**config.mk**
```make
export PLATFORM = asap7
export DESIGN_NAME = hmem_arbiter_flat
export DESIGN_NICKNAME = d
export VERILOG_FILES = /design/src/rtl/hmem_arbiter_if.sv /design/src/rtl/hmem_arbiter.sv /design/src/flat_wrapper.sv
export SDC_FILE = /design/constraint.sdc
export NUM_CORES = 1
export LEC_CHECK = 0
export BUFFER_PORTS_ARGS = -buffer_cell BUFx4_ASAP7_75t_R
export CAP_MARGIN = 0
export CELL_PAD_IN_SITES_DETAIL_PLACEMENT = 1
export CELL_PAD_IN_SITES_GLOBAL_PLACEMENT = 2
export CORE_UTILIZATION = 35
export CORNER = TC
export DETAILED_ROUTE_END_ITERATION = 7
export PLACE_DENSITY_LB_ADDON = 0.1
export SKIP_CTS_REPAIR_TIMING = 1
export SLEW_MARGIN = 5
export SYNTH_ARGS = -nofsm -noshare
export SYNTH_HDL_FRONTEND = slang
export SYNTH_SLANG_ARGS = --single-unit
```
**constraint.sdc**
```tcl
# times in ps, capacitances in fF
create_clock -name clk_i -period 700 [get_ports clk_i]
set_clock_uncertainty 10 [all_clocks]
set_input_delay 70 -clock clk_i [delete_from_list [all_inputs] [get_ports clk_i]]
set_output_delay 70 -clock clk_i [all_outputs]
set_load 2 [all_outputs]
```
**src/rtl/hmem_arbiter_if.sv**
```systemverilog
// rtl/hmem_arbiter_if.sv - reset interface carrying the asynchronous active-low reset
interface reset_if;
    logic rst_n;

    modport sink   (input  rst_n);
    modport source (output rst_n);
endinterface

```
**src/rtl/hmem_arbiter.sv**
```systemverilog
// rtl/hmem_arbiter.sv - two-requester round-robin arbiter onto the main-memory port (optional stats: HMEM_ARB_STATS_EN)
module hmem_arbiter #(
    parameter int XLEN    = 32,
    parameter int NUM_REQ = 2
) (
    input  logic                           clk_i,
    reset_if.sink                          rst_if,
    input  logic [NUM_REQ-1:0]             req_valid_i,
    input  logic [NUM_REQ-1:0]             req_lock_i,
    input  logic [NUM_REQ-1:0]             req_write_i,
    input  logic [NUM_REQ-1:0][XLEN-1:0]   req_addr_i,
    input  logic [NUM_REQ-1:0][XLEN-1:0]   req_wdata_i,
    output logic [NUM_REQ-1:0]             req_fulfilled_o,
    output logic [XLEN-1:0]                req_rdata_o,
    output logic                           mem_valid_o,
    output logic                           mem_write_o,
    output logic [XLEN-1:0]                mem_addr_o,
    output logic [XLEN-1:0]                mem_wdata_o,
    input  logic [XLEN-1:0]                mem_rdata_i,
    input  logic                           mem_fulfilled_i
`ifdef HMEM_ARB_STATS_EN
    ,
    output logic [NUM_REQ-1:0][31:0]       stat_grants_o,
    output logic [NUM_REQ-1:0][31:0]       stat_wait_cycles_o
`endif
);

    typedef enum logic [1:0] {
        S_IDLE,
        S_ISSUE,
        S_RESPOND
    } state_e;

    state_e               state_q, state_d;
    logic                 owner_q, owner_d;
    logic                 last_owner_q, last_owner_d;
    logic                 mem_valid_q, mem_valid_d;
    logic                 mem_write_q, mem_write_d;
    logic [XLEN-1:0]      mem_addr_q, mem_addr_d;
    logic [XLEN-1:0]      mem_wdata_q, mem_wdata_d;
    logic [NUM_REQ-1:0]   req_fulfilled_q, req_fulfilled_d;
    logic [XLEN-1:0]      req_rdata_q, req_rdata_d;
    logic                 grant;

    // State and registered memory/response fields; reset drops an in-flight beat at once
    always_ff @(posedge clk_i or negedge rst_if.rst_n) begin
        if (!rst_if.rst_n) begin
            state_q         <= S_IDLE;
            owner_q         <= 1'b0;
            last_owner_q    <= 1'b1;
            mem_valid_q     <= 1'b0;
            mem_write_q     <= 1'b0;
            mem_addr_q      <= '0;
            mem_wdata_q     <= '0;
            req_fulfilled_q <= '0;
            req_rdata_q     <= '0;
        end else begin
            state_q         <= state_d;
            owner_q         <= owner_d;
            last_owner_q    <= last_owner_d;
            mem_valid_q     <= mem_valid_d;
            mem_write_q     <= mem_write_d;
            mem_addr_q      <= mem_addr_d;
            mem_wdata_q     <= mem_wdata_d;
            req_fulfilled_q <= req_fulfilled_d;
            req_rdata_q     <= req_rdata_d;
        end
    end

    // Arbitration, beat issue and response sequencing
    always_comb begin
        state_d         = state_q;
        owner_d         = owner_q;
        last_owner_d    = last_owner_q;
        mem_valid_d     = mem_valid_q;
        mem_write_d     = mem_write_q;
        mem_addr_d      = mem_addr_q;
        mem_wdata_d     = mem_wdata_q;
        req_fulfilled_d = '0;
        req_rdata_d     = req_rdata_q;
        grant           = 1'b0;

        unique case (state_q)
            S_IDLE: begin
                if (req_valid_i != '0) begin
                    // on a tie the requester that did not own the last burst wins
                    if (req_valid_i[0] && req_valid_i[1]) begin
                        grant = ~last_owner_q;
                    end else begin
                        grant = req_valid_i[1];
                    end
                    owner_d     = grant;
                    mem_valid_d = 1'b1;
                    mem_write_d = req_write_i[grant];
                    mem_addr_d  = req_addr_i[grant];
                    mem_wdata_d = req_wdata_i[grant];
                    state_d     = S_ISSUE;
                end
            end
            S_ISSUE: begin
                if (mem_fulfilled_i) begin
                    if (!mem_write_q) begin
                        req_rdata_d = mem_rdata_i;
                    end
                    mem_valid_d              = 1'b0;
                    req_fulfilled_d[owner_q] = 1'b1;
                    state_d                  = S_RESPOND;
                end
            end
            S_RESPOND: begin
                // a locked owner chains its next beat without re-arbitration
                if (req_lock_i[owner_q] && req_valid_i[owner_q]) begin
                    mem_valid_d = 1'b1;
                    mem_write_d = req_write_i[owner_q];
                    mem_addr_d  = req_addr_i[owner_q];
                    mem_wdata_d = req_wdata_i[owner_q];
                    state_d     = S_ISSUE;
                end else begin
                    last_owner_d = owner_q;
                    state_d      = S_IDLE;
                end
            end
            default: begin
                state_d = S_IDLE;
            end
        endcase
    end

    assign req_fulfilled_o = req_fulfilled_q;
    assign req_rdata_o     = req_rdata_q;
    assign mem_valid_o     = mem_valid_q;
    assign mem_write_o     = mem_write_q;
    assign mem_addr_o      = mem_addr_q;
    assign mem_wdata_o     = mem_wdata_q;

`ifdef HMEM_ARB_STATS_EN
    logic [NUM_REQ-1:0][31:0] stat_grants_q;
    logic [NUM_REQ-1:0][31:0] stat_wait_q;

    // Saturating per-requester grant and contention counters
    always_ff @(posedge clk_i or negedge rst_if.rst_n) begin
        if (!rst_if.rst_n) begin
            stat_grants_q <= '0;
            stat_wait_q   <= '0;
        end else begin
            for (int r = 0; r < NUM_REQ; r++) begin
                if (state_q == S_IDLE && state_d == S_ISSUE && owner_d == 1'(r)
                    && stat_grants_q[r] != 32'hFFFF_FFFF) begin
                    stat_grants_q[r] <= stat_grants_q[r] + 32'd1;
                end
                if (req_valid_i[r] && state_q != S_IDLE && owner_q != 1'(r)
                    && stat_wait_q[r] != 32'hFFFF_FFFF) begin
                    stat_wait_q[r] <= stat_wait_q[r] + 32'd1;
                end
            end
        end
    end

    assign stat_grants_o      = stat_grants_q;
    assign stat_wait_cycles_o = stat_wait_q;
`endif

endmodule

```
**src/flat_wrapper.sv**
```systemverilog
// flat-port wrapper written by rule: the top's interface ports become plain ports
module hmem_arbiter_flat 
#(
    parameter int XLEN    = 32,
    parameter int NUM_REQ = 2
)
  (clk_i, req_valid_i, req_lock_i, req_write_i, req_addr_i, req_wdata_i, req_fulfilled_o, req_rdata_o, mem_valid_o, mem_write_o, mem_addr_o, mem_wdata_o, mem_rdata_i, mem_fulfilled_i, rst_if_rst_n);
  reset_if rst_if_i ();
  input  logic clk_i;
  input  logic [NUM_REQ-1:0] req_valid_i;
  input  logic [NUM_REQ-1:0] req_lock_i;
  input  logic [NUM_REQ-1:0] req_write_i;
  input  logic [NUM_REQ-1:0][XLEN-1:0] req_addr_i;
  input  logic [NUM_REQ-1:0][XLEN-1:0] req_wdata_i;
  output logic [NUM_REQ-1:0] req_fulfilled_o;
  output logic [XLEN-1:0] req_rdata_o;
  output logic mem_valid_o;
  output logic mem_write_o;
  output logic [XLEN-1:0] mem_addr_o;
  output logic [XLEN-1:0] mem_wdata_o;
  input  logic [XLEN-1:0] mem_rdata_i;
  input  logic mem_fulfilled_i;
  input wire logic [$bits(rst_if_i.rst_n)-1:0] rst_if_rst_n;
  assign rst_if_i.rst_n = rst_if_rst_n;
  hmem_arbiter #(.XLEN(XLEN), .NUM_REQ(NUM_REQ)) u_core (.clk_i(clk_i), .rst_if(rst_if_i), .req_valid_i(req_valid_i), .req_lock_i(req_lock_i), .req_write_i(req_write_i), .req_addr_i(req_addr_i), .req_wdata_i(req_wdata_i), .req_fulfilled_o(req_fulfilled_o), .req_rdata_o(req_rdata_o), .mem_valid_o(mem_valid_o), .mem_write_o(mem_write_o), .mem_addr_o(mem_addr_o), .mem_wdata_o(mem_wdata_o), .mem_rdata_i(mem_rdata_i), .mem_fulfilled_i(mem_fulfilled_i));
endmodule
```
==> results of run 1 <==
## path summary, 6_finish.rpt
| path | cells past startpoint | startpoint | end | slack [ps] |
|---|---|---|---|---|
| min reg2reg | 1 | u_core.mem_valid_o$_DFFE_PN0P_ | u_core.mem_valid_o$_DFFE_PN0P_ | 48 |
| min | 2 | rst_if_rst_n | u_core.req_rdata_o[12]$_DFFE_PN0P_ | 11 |
| max | 5 | u_core.state_q[1]$_DFFE_PN0P_ | u_core.mem_wdata_o[9]$_DFFE_PN0P_ | 270 |
| min in group clk_i | 2 | mem_rdata_i[13] | u_core.req_rdata_o[13]$_DFFE_PN0P_ | 19 |
| max reg2reg | 5 | u_core.state_q[1]$_DFFE_PN0P_ | u_core.mem_wdata_o[9]$_DFFE_PN0P_ | 270 |
| max in group asynchronous | 3 | rst_if_rst_n | u_core.mem_wdata_o[10]$_DFFE_PN0P_ | 487 |
## logic make-up (layout without fill, tap and decap cells)
kind of cell | Yosys count | in the layout | share of synthesized area [%]
AOI/OAI and AO/OA | 238 | 238 | 34.0
buffers and inverters | 167 | 401 | 11.7
DFF | 104 | 104 | 43.6
other | 1 | 104 | 0.0483
and+or+nand+nor | 110 | 110 | 10.7
## synth_stat cells, drive strengths merged, types with 2 or more instances
cell         n
OR2          2
AND2         4
OA21        68
DFFASRHQN  104
OA31        65
AO221        2
BUF         60
NAND2        3
AND3        99
INV        107
AO32         3
OAI21        2
AO21        96
## routing by layer
| layer | share of wire [%] | global-route usage [%] | up-vias |
|---|---|---|---|
| M1 | - | - | 2672 |
| M2 | 35 | 19.7 | 3980 |
| M3 | 49 | 19.8 | 497 |
| M4 | 11 | 4.06 | 159 |
| M5 | 5.4 | 3.34 | 0 |
| M6 | 0 | 0 | 0 |
| M7 | 0 | 0 | - |
## critical path: stages (launching register included)
cell	delay (ps)
DFFASRHQNx1	86
INVx2	29
AND3x1	123
BUFx3	76
OA21x2	40
OA31x2	27
## power groups by stage
stage	clock [µW]	sequential, µW	combinational (µW)
after CTS	102	342	664
final	99.7	341	660
after detailed placement	0	348	661
after global routing	107	346	692
after global placement	0	347	656
after floorplan	0	334	491
## through the flow
| step | worst slack, ps | area [µm²] | instances |
|---|---|---|---|
| 6_report | 270 | 123 | 1075 |
| 5_1_grt | 252 | 123 | 1075 |
| 4_1_cts | 273 | 123 | 1072 |
| 3_5_place_dp | 273 | 121 | 1056 |
| 3_3_place_gp | 280 | 121 | 1056 |
| 2_1_floorplan | 433 | 95.0 | 723 |
## area by class of cell
type	count	area [µm²]	area share (%)
timing repair buffer	278	28.6	23.2
tie	104	4.55	3.69
inverter	107	4.71	3.82
multi-input combinational	348	40.5	32.8
tap	118	3.44	2.79
clock buffer	10	1.12	0.910
sequential	104	39.4	32.0
clock inverter	6	1.01	0.816
## sequential cells by signal, summed over array words and instances (netlist names)
| name | cells |
|---|---|
| u_core.mem_addr_o | 32 |
| u_core.req_rdata_o | 32 |
| u_core.owner_q | 1 |
| u_core.last_owner_q | 1 |
| u_core.mem_write_o | 1 |
| u_core.state_q | 2 |
| u_core.mem_wdata_o | 32 |
| u_core.req_fulfilled_o | 2 |
| u_core.mem_valid_o | 1 |
==> results.json, run 1 <==
{
  "clk_latency_ps": 67,
  "finalSetupTns_ps": 0,
  "synth_top_area_cell": "DFFASRHQNx1",
  "max_cap_viol_count": 0,
  "drv_slew": 0,
  "ys_warn_count": 1,
  "wire_per_inst_um": 2.43,
  "numCtsBuffers": 9,
  "start_util_pct": 35.4,
  "cts-root-buf": "BUFx4",
  "die_area_um2": 327,
  "p_seq_share_pct": 31.0,
  "area_growth_pct": 36.3,
  "grt_pass1_vias": 7446,
  "swShare_pct": 36.7,
  "drt-total-wl_um": 2610,
  "crit_arrival_ps": 471,
  "grt_max_degree": 67,
  "p_leak_uw": 0.0896,
  "syn_inst": 620,
  "power_frac_comb_pct": 60.0,
  "wl_m3_um": 1270,
  "critPathMaxFanout": 33,
  "wl_m2_um": 911,
  "synth-main-ff-cell": "DFFASRHQNx1",
  "cts_tree": "done",
  "yosys-top-cells-area": "DFFASRHQNx1 44%, OA31x2 16%, AND3x1 9.6%",
  "final_antenna_net_count": 0,
  "path_clk_slew_ps": 33,
  "vias": 7308,
  "drc": 0,
  "grt.overflow.total": 0,
  "clock_power_share_pct": 9.1,
  "internal-power_uw": 697,
  "async_flop_share_pct": 100,
  "portBuffers": 268,
  "cts_max_path_buffers": 2,
  "power_density_nw_per_um2": 8930,
  "netlist_area_um2": 90.5,
  "tightest_slew_ps": 267,
  "crit_required_ps": 741,
  "vias_per_cell": 6.80,
  "htree_num_levels": 3,
  "crit_type": "reg2reg",
  "p_sw_uw": 404,
  "finalCritPeriodShare_pct": 61.4,
  "final_common_cell": "BUFx4",
  "period_needed_ps": 430,
  "final_util_pct": 48.3,
  "rows": 59,
  "end_kind": "flip-flop",
  "holdCritPathClass": "in2async",
  "setup_viol": 0,
  "track_usage_pct": 9.57,
  "die_height_um": 18.1,
  "synthDistinctLibCells": 25,
  "hold_viol": 0,
  "die_x_um": 18.1,
  "cp-start-kind": "flip-flop",
  "cts_sinks": 104,
  "hold_slack_ps": 11.3,
  "fmax_mhz": 2330,
  "drive_gt1_share_pct": 45.8,
  "final_cell_mix": "277 x BUFx4, 105 x INVx1, 104 x DFFASRHQNx1, 104 x TIEHIx1, 99 x AND3x1",
  "grt_pass1_wl_um": 3940,
  "status": "complete, no violations",
  "synth_top_area_share_pct": 43.6,
  "diodes": 0,
  "rsz0062_at_grt": "false",
  "ys_seq_elements": 104,
  "synth_area_per_cell_um2": 0.146,
  "drt_first_iter_violations": 144,
  "relSlewSlack_pct": 16.7,
  "m4WireLength_um": 287,
  "p_total_uw": 1100,
  "final_net_count": 1121,
  "io-pin-count": 269,
  "fillers": 1716,
  "drt_pre_antenna_iters": 4,
  "synth_seq_area_share_pct": 43.6,
  "fp.coreArea_um2": 255,
  "dpl.hpwl_um": 1860,
  "vdd_ir_drop_max_mv": 2.74,
  "gp_congestion": 0.552
}
Note: power is estimated with default switching activity, not from simulation.
==> run 2, diff against run 1 <==
Settings changed: CORE_UTILIZATION 35 to 29.
Clock period 700 ps to 380 ps, I/O delays scaled along.
==> results.json, run 2 (synthesis gave the netlist of run 1 again) <==
{
  "critPathMaxFanout": 65,
  "finalSetupTns_ps": 0,
  "vias_per_cell": 6.51,
  "drc": 0,
  "final_cell_mix": "277 x BUFx4, 168 x BUFx2, 105 x INVx1",
  "hold_slack_ps": 3.86,
  "drv_slew": 0,
  "cts_max_path_buffers": 2,
  "final_common_cell": "BUFx4",
  "crit_type": "reg2reg",
  "cts_tree": "done",
  "drt_first_iter_violations": 203,
  "cts-root-buf": "BUFx4",
  "grt_pass1_vias": 7500,
  "diodes": 0,
  "numCtsBuffers": 9,
  "io-pin-count": 269,
  "grt_max_degree": 67,
  "fmax_mhz": 2920,
  "tightest_slew_ps": 176,
  "final_util_pct": 44.2,
  "cp-start-kind": "flip-flop",
  "dp_cells": 1075,
  "r2r_slack_ps": 38,
  "final_net_count": 1293,
  "grt.overflow.total": 0,
  "status": "complete, no violations",
  "portBuffers": 268,
  "reg2reg_depth": 6,
  "fp.coreArea_um2": 309,
  "period_needed_ps": 342,
  "area_growth_pct": 50.8,
  "vdd_ir_drop_max_mv": 4.09,
  "finalCritPeriodShare_pct": 90.1,
  "rows": 65,
  "dpl.hpwl_um": 1950,
  "clk_latency_ps": 71,
  "track_usage_pct": 8.74,
  "p_leak_uw": 0.102,
  "drt_pre_antenna_iters": 3,
  "path_clk_slew_ps": 35,
  "crit_arrival_ps": 385,
  "final_antenna_net_count": 0,
  "start_util_pct": 29.3,
  "hold_viol": 0,
  "holdCritPathClass": "in2async",
  "vias": 8197,
  "drt-total-wl_um": 2930,
  "wire_per_inst_um": 2.33,
  "drive_gt1_share_pct": 54.0,
  "die_area_um2": 387,
  "htree_num_levels": 3,
  "rsz0062_at_grt": "false",
  "setup_viol": 0,
  "max_cap_viol_count": 0,
  "grt_pass1_wl_um": 4180,
  "crit_required_ps": 423,
  "regArea_um2": 39.4,
  "fillers": 2060,
  "multi_input_area_um2": 40.5,
  "gp_congestion": 0.563,
  "end_kind": "flip-flop",
  "power_density_nw_per_um2": 16300,
  "stdcell_count": 1259,
  "cts_sinks": 104,
  "die_height_um": 19.7,
  "die_x_um": 19.7,
  "r2r-start": "u_core.state_q[0]$_DFFE_PN0P_",
  "r2r-end": "u_core.mem_wdata_o[3]$_DFFE_PN0P_",
  "relSlewSlack_pct": 45.0
}
## run 2: changes by cell type in the layout (fill, tap and decap cells not counted), sizes merged
| cell | delta |
|---|---|
| BUF | +173 |
| INV | -1 |
## run 2: final cells by class
cell class | instances | area share [%]
Clock inverter | 5 | 0.694
Tie cell | 104 | 3.33
Multi-Input combinational cell | 348 | 29.6
Timing Repair Buffer | 450 | 30.2
Tap cell | 130 | 2.78
Inverter | 107 | 3.45
Sequential cell | 104 | 28.9
Clock buffer | 11 | 0.972
## run 2: worst max path at each step
stage | start | endpoint | slack [ps] | cells after the start
5_1_grt | u_core.state_q[0]$_DFFE_PN0P_ | u_core.mem_wdata_o[8]$_DFFE_PN0P_ | 32 | 6
3_5_place_dp | u_core.state_q[1]$_DFFE_PN0P_ | u_core.mem_wdata_o[30]$_DFFE_PN0P_ | 71 | 5
6_report | u_core.state_q[0]$_DFFE_PN0P_ | u_core.mem_wdata_o[3]$_DFFE_PN0P_ | 38 | 6
4_1_cts | u_core.state_q[1]$_DFFE_PN0P_ | u_core.mem_wdata_o[30]$_DFFE_PN0P_ | 62 | 5
3_3_place_gp | u_core.state_q[1]$_DFFE_PN0P_ | u_core.mem_wdata_o[21]$_DFFE_PN0P_ | 74 | 5
2_1_floorplan | u_core.state_q[1]$_DFFE_PN0P_ | u_core.mem_addr_o[12]$_DFFE_PN0P_ | 113 | 6
## run 2: routing by layer
| metal | routed length, µm | share of wire (%) | track usage (%) |
|---|---|---|---|
| M4 | 287 | 9.8 | 3.96 |
| M2 | 1080 | 37 | 18.4 |
| M5 | 173 | 5.9 | 3.45 |
| M3 | 1390 | 48 | 17.1 |
| M7 | 0 | 0 | 0 |
| M6 | 0 | 0 | 0 |
## run 2: critical path, stage by stage, from the launching register on
cell         delay, ps
DFFASRHQNx1         95
INVx2               22
OR3x1               21
BUFx6f              30
AND3x1              48
OA31x2              27
BUFx2               18
## run 2: through the flow
step                setup WS [ps]  total power, µW  area, µm²
floorplan                     113             1520       95.0
global placement             74.4             1860        122
detailed placement           70.6             1880        122
CTS                          61.8             2070        124
global route                 32.0             2320        137
finish                       37.8             2230        137
## run 2: power by group
part           leakage, µW  internal [µW]  total [µW]  switching [µW]
Sequential          0.0186            558         612            53.8
Clock              0.00236           74.0         199             125
Combinational       0.0814            792        1420             625
==> run 3, diff against run 2 <==
Settings changed: CELL_PAD_IN_SITES_DETAIL_PLACEMENT 1 to unset, CELL_PAD_IN_SITES_GLOBAL_PLACEMENT 2 to unset, CORE_UTILIZATION 29 to 46, PLACE_DENSITY set to 0.79, PLACE_DENSITY_LB_ADDON 0.1 to unset.
==> results.json, run 3 (synthesis gave the netlist of run 1 again) <==
{
  "crit_required_ps": 420,
  "critPathMaxFanout": 46,
  "p_total_uw": 2180,
  "track_usage_pct": 10.8,
  "grt_max_degree": 69,
  "diodes": 0,
  "numCtsBuffers": 9,
  "final_util_pct": 69.6,
  "htree_num_levels": 3,
  "power_density_nw_per_um2": 16200,
  "vias_per_cell": 6.57,
  "final_net_count": 1281,
  "reg2reg_depth": 6,
  "dpl.hpwl_um": 1680,
  "crit_type": "reg2reg",
  "grt_pass1_wl_um": 3560,
  "end_kind": "flip-flop",
  "status": "complete, no violations",
  "placed_area_um2": 121,
  "grt.overflow.total": 0,
  "fillers": 934,
  "min_path_cells": 3,
  "rows": 51,
  "finalCritPeriodShare_pct": 87.9,
  "cts_tree": "done",
  "vias": 8005,
  "die_x_um": 16.0,
  "wl_m3_um": 1250,
  "r2r-start": "u_core.state_q[1]$_DFFE_PN0P_",
  "wire_per_inst_um": 2.08,
  "multi_input_area_um2": 40.5,
  "final_antenna_net_count": 0,
  "drt_pre_antenna_iters": 4,
  "die_area_um2": 257,
  "cts_sinks": 104,
  "cp-start-kind": "flip-flop",
  "path_clk_slew_ps": 29,
  "fmax_mhz": 2990,
  "drc": 0,
  "portBuffers": 268,
  "m4WireLength_um": 299,
  "vdd_ir_drop_max_mv": 4.10,
  "io-pin-count": 269,
  "area_growth_pct": 48.1,
  "start_util_pct": 47.0,
  "p_leak_uw": 0.101,
  "die_height_um": 16.0,
  "final_common_cell": "BUFx4",
  "design_area_um2": 134,
  "tightest_slew_ps": 175,
  "r2r-end": "u_core.mem_wdata_o[21]$_DFFE_PN0P_",
  "drive_gt1_share_pct": 53.5,
  "final_cell_mix": "277 x BUFx4, 153 x BUFx2, 105 x INVx1",
  "hold_viol": 0,
  "clk_latency_ps": 65,
  "crit_chain": "INVx2 -> AOI221x1 -> BUFx3 -> OA21x2 -> OA31x2 -> BUFx2",
  "regArea_um2": 39.4,
  "fp.coreArea_um2": 193,
  "wl_m2_um": 811,
  "gp_congestion": 0.576,
  "cts-root-buf": "BUFx4",
  "relSlewSlack_pct": 45.4,
  "setup_viol": 0,
  "drt-total-wl_um": 2540,
  "r2r_slack_ps": 46,
  "crit_arrival_ps": 375,
  "holdPathEnd": "u_core.mem_addr_o[17]$_DFFE_PN0P_",
  "grt_pass1_vias": 6790,
  "drt_first_iter_violations": 180,
  "hp-start": "req_addr_i[17]",
  "rsz0062_at_grt": "false",
  "crit_path_top_delay_cell": "DFFASRHQNx1",
  "max_cap_viol_count": 0,
  "slowest_delay_ps": 81,
  "cts_max_path_buffers": 2,
  "finalSetupTns_ps": 0,
  "drv_slew": 0,
  "holdCritPathClass": "in2reg",
  "period_needed_ps": 334
}
==> run 3: cell count changes in the layout (fill, tap and decap cells not counted) <==
cell / before / now
BUFx2: 168 / 153
BUFx3: 6 / 12
BUFx6f: 8 / 5
CKINVDCx5p33: 2 / 0
INVx4: 1 / 3
BUFx10: 2 / 1
BUFx8: 0 / 1
INVx3: 0 / 1
INVx5: 1 / 0
INVx6: 1 / 0
==> run 3: metal layers <==
metal / vias to the layer above / GRT usage [%] / share of wire, %
M1: 2991 / - / -
M2: 4210 / 23.0 / 32
M3: 640 / 20.6 / 49
M4: 164 / 4.19 / 12
M5: 0 / 5.48 / 6.7
M6: 0 / 0 / 0
M7: - / 0 / 0
==> run 3: worst max-delay path by stage <==
stage | endpoint | cells past startpoint | from | slack [ps]
after floorplan | u_core.mem_addr_o[12]$_DFFE_PN0P_ | 6 | u_core.state_q[1]$_DFFE_PN0P_ | 113
after global placement | u_core.mem_wdata_o[19]$_DFFE_PN0P_ | 5 | u_core.state_q[1]$_DFFE_PN0P_ | 81
after detailed placement | u_core.mem_wdata_o[19]$_DFFE_PN0P_ | 5 | u_core.state_q[1]$_DFFE_PN0P_ | 79
after CTS | u_core.mem_addr_o[20]$_DFFE_PN0P_ | 5 | u_core.state_q[1]$_DFFE_PN0P_ | 75
after global routing | u_core.mem_addr_o[31]$_DFFE_PN0P_ | 6 | u_core.state_q[1]$_DFFE_PN0P_ | 41
final | u_core.mem_wdata_o[21]$_DFFE_PN0P_ | 6 | u_core.state_q[1]$_DFFE_PN0P_ | 46
==> run 3: area by class of cell <==
type                    count  share of cell area, %
multi-input cells         348                   30.2
repair buffers            438                   30.1
flip-flops and latches    104                   29.4
inverters                 107                   3.51
tie cells                 104                   3.39
well taps                 102                   2.22
clock buffers              11                  0.968
clock inverters             4                  0.250
==> run 3: critical path, delay by kind of cell, from the launching register on <==
| kind | cells | cell delay, ps |
|---|---|---|
| buffers and inverters | 3 | 96 |
| flip-flops | 1 | 81 |
| AO/OA/AOI/OAI | 3 | 98 |
==> run 3: power by group <==
group | switching, µW | internal, µW
Clock | 109 | 67.7
Combinational | 610 | 778
Sequential | 54.4 | 559
==> run 3: stage by stage <==
step | cells | setup WS [ps] | hold WS [ps]
finish | 1218 | 45.8 | 3.51
CTS | 1065 | 74.9 | -15.3
global route | 1218 | 41.4 | -0.532
floorplan | 723 | 113 | 1.33
detailed placement | 1050 | 79.0 | 47.6
global placement | 1050 | 81.5 | 47.2
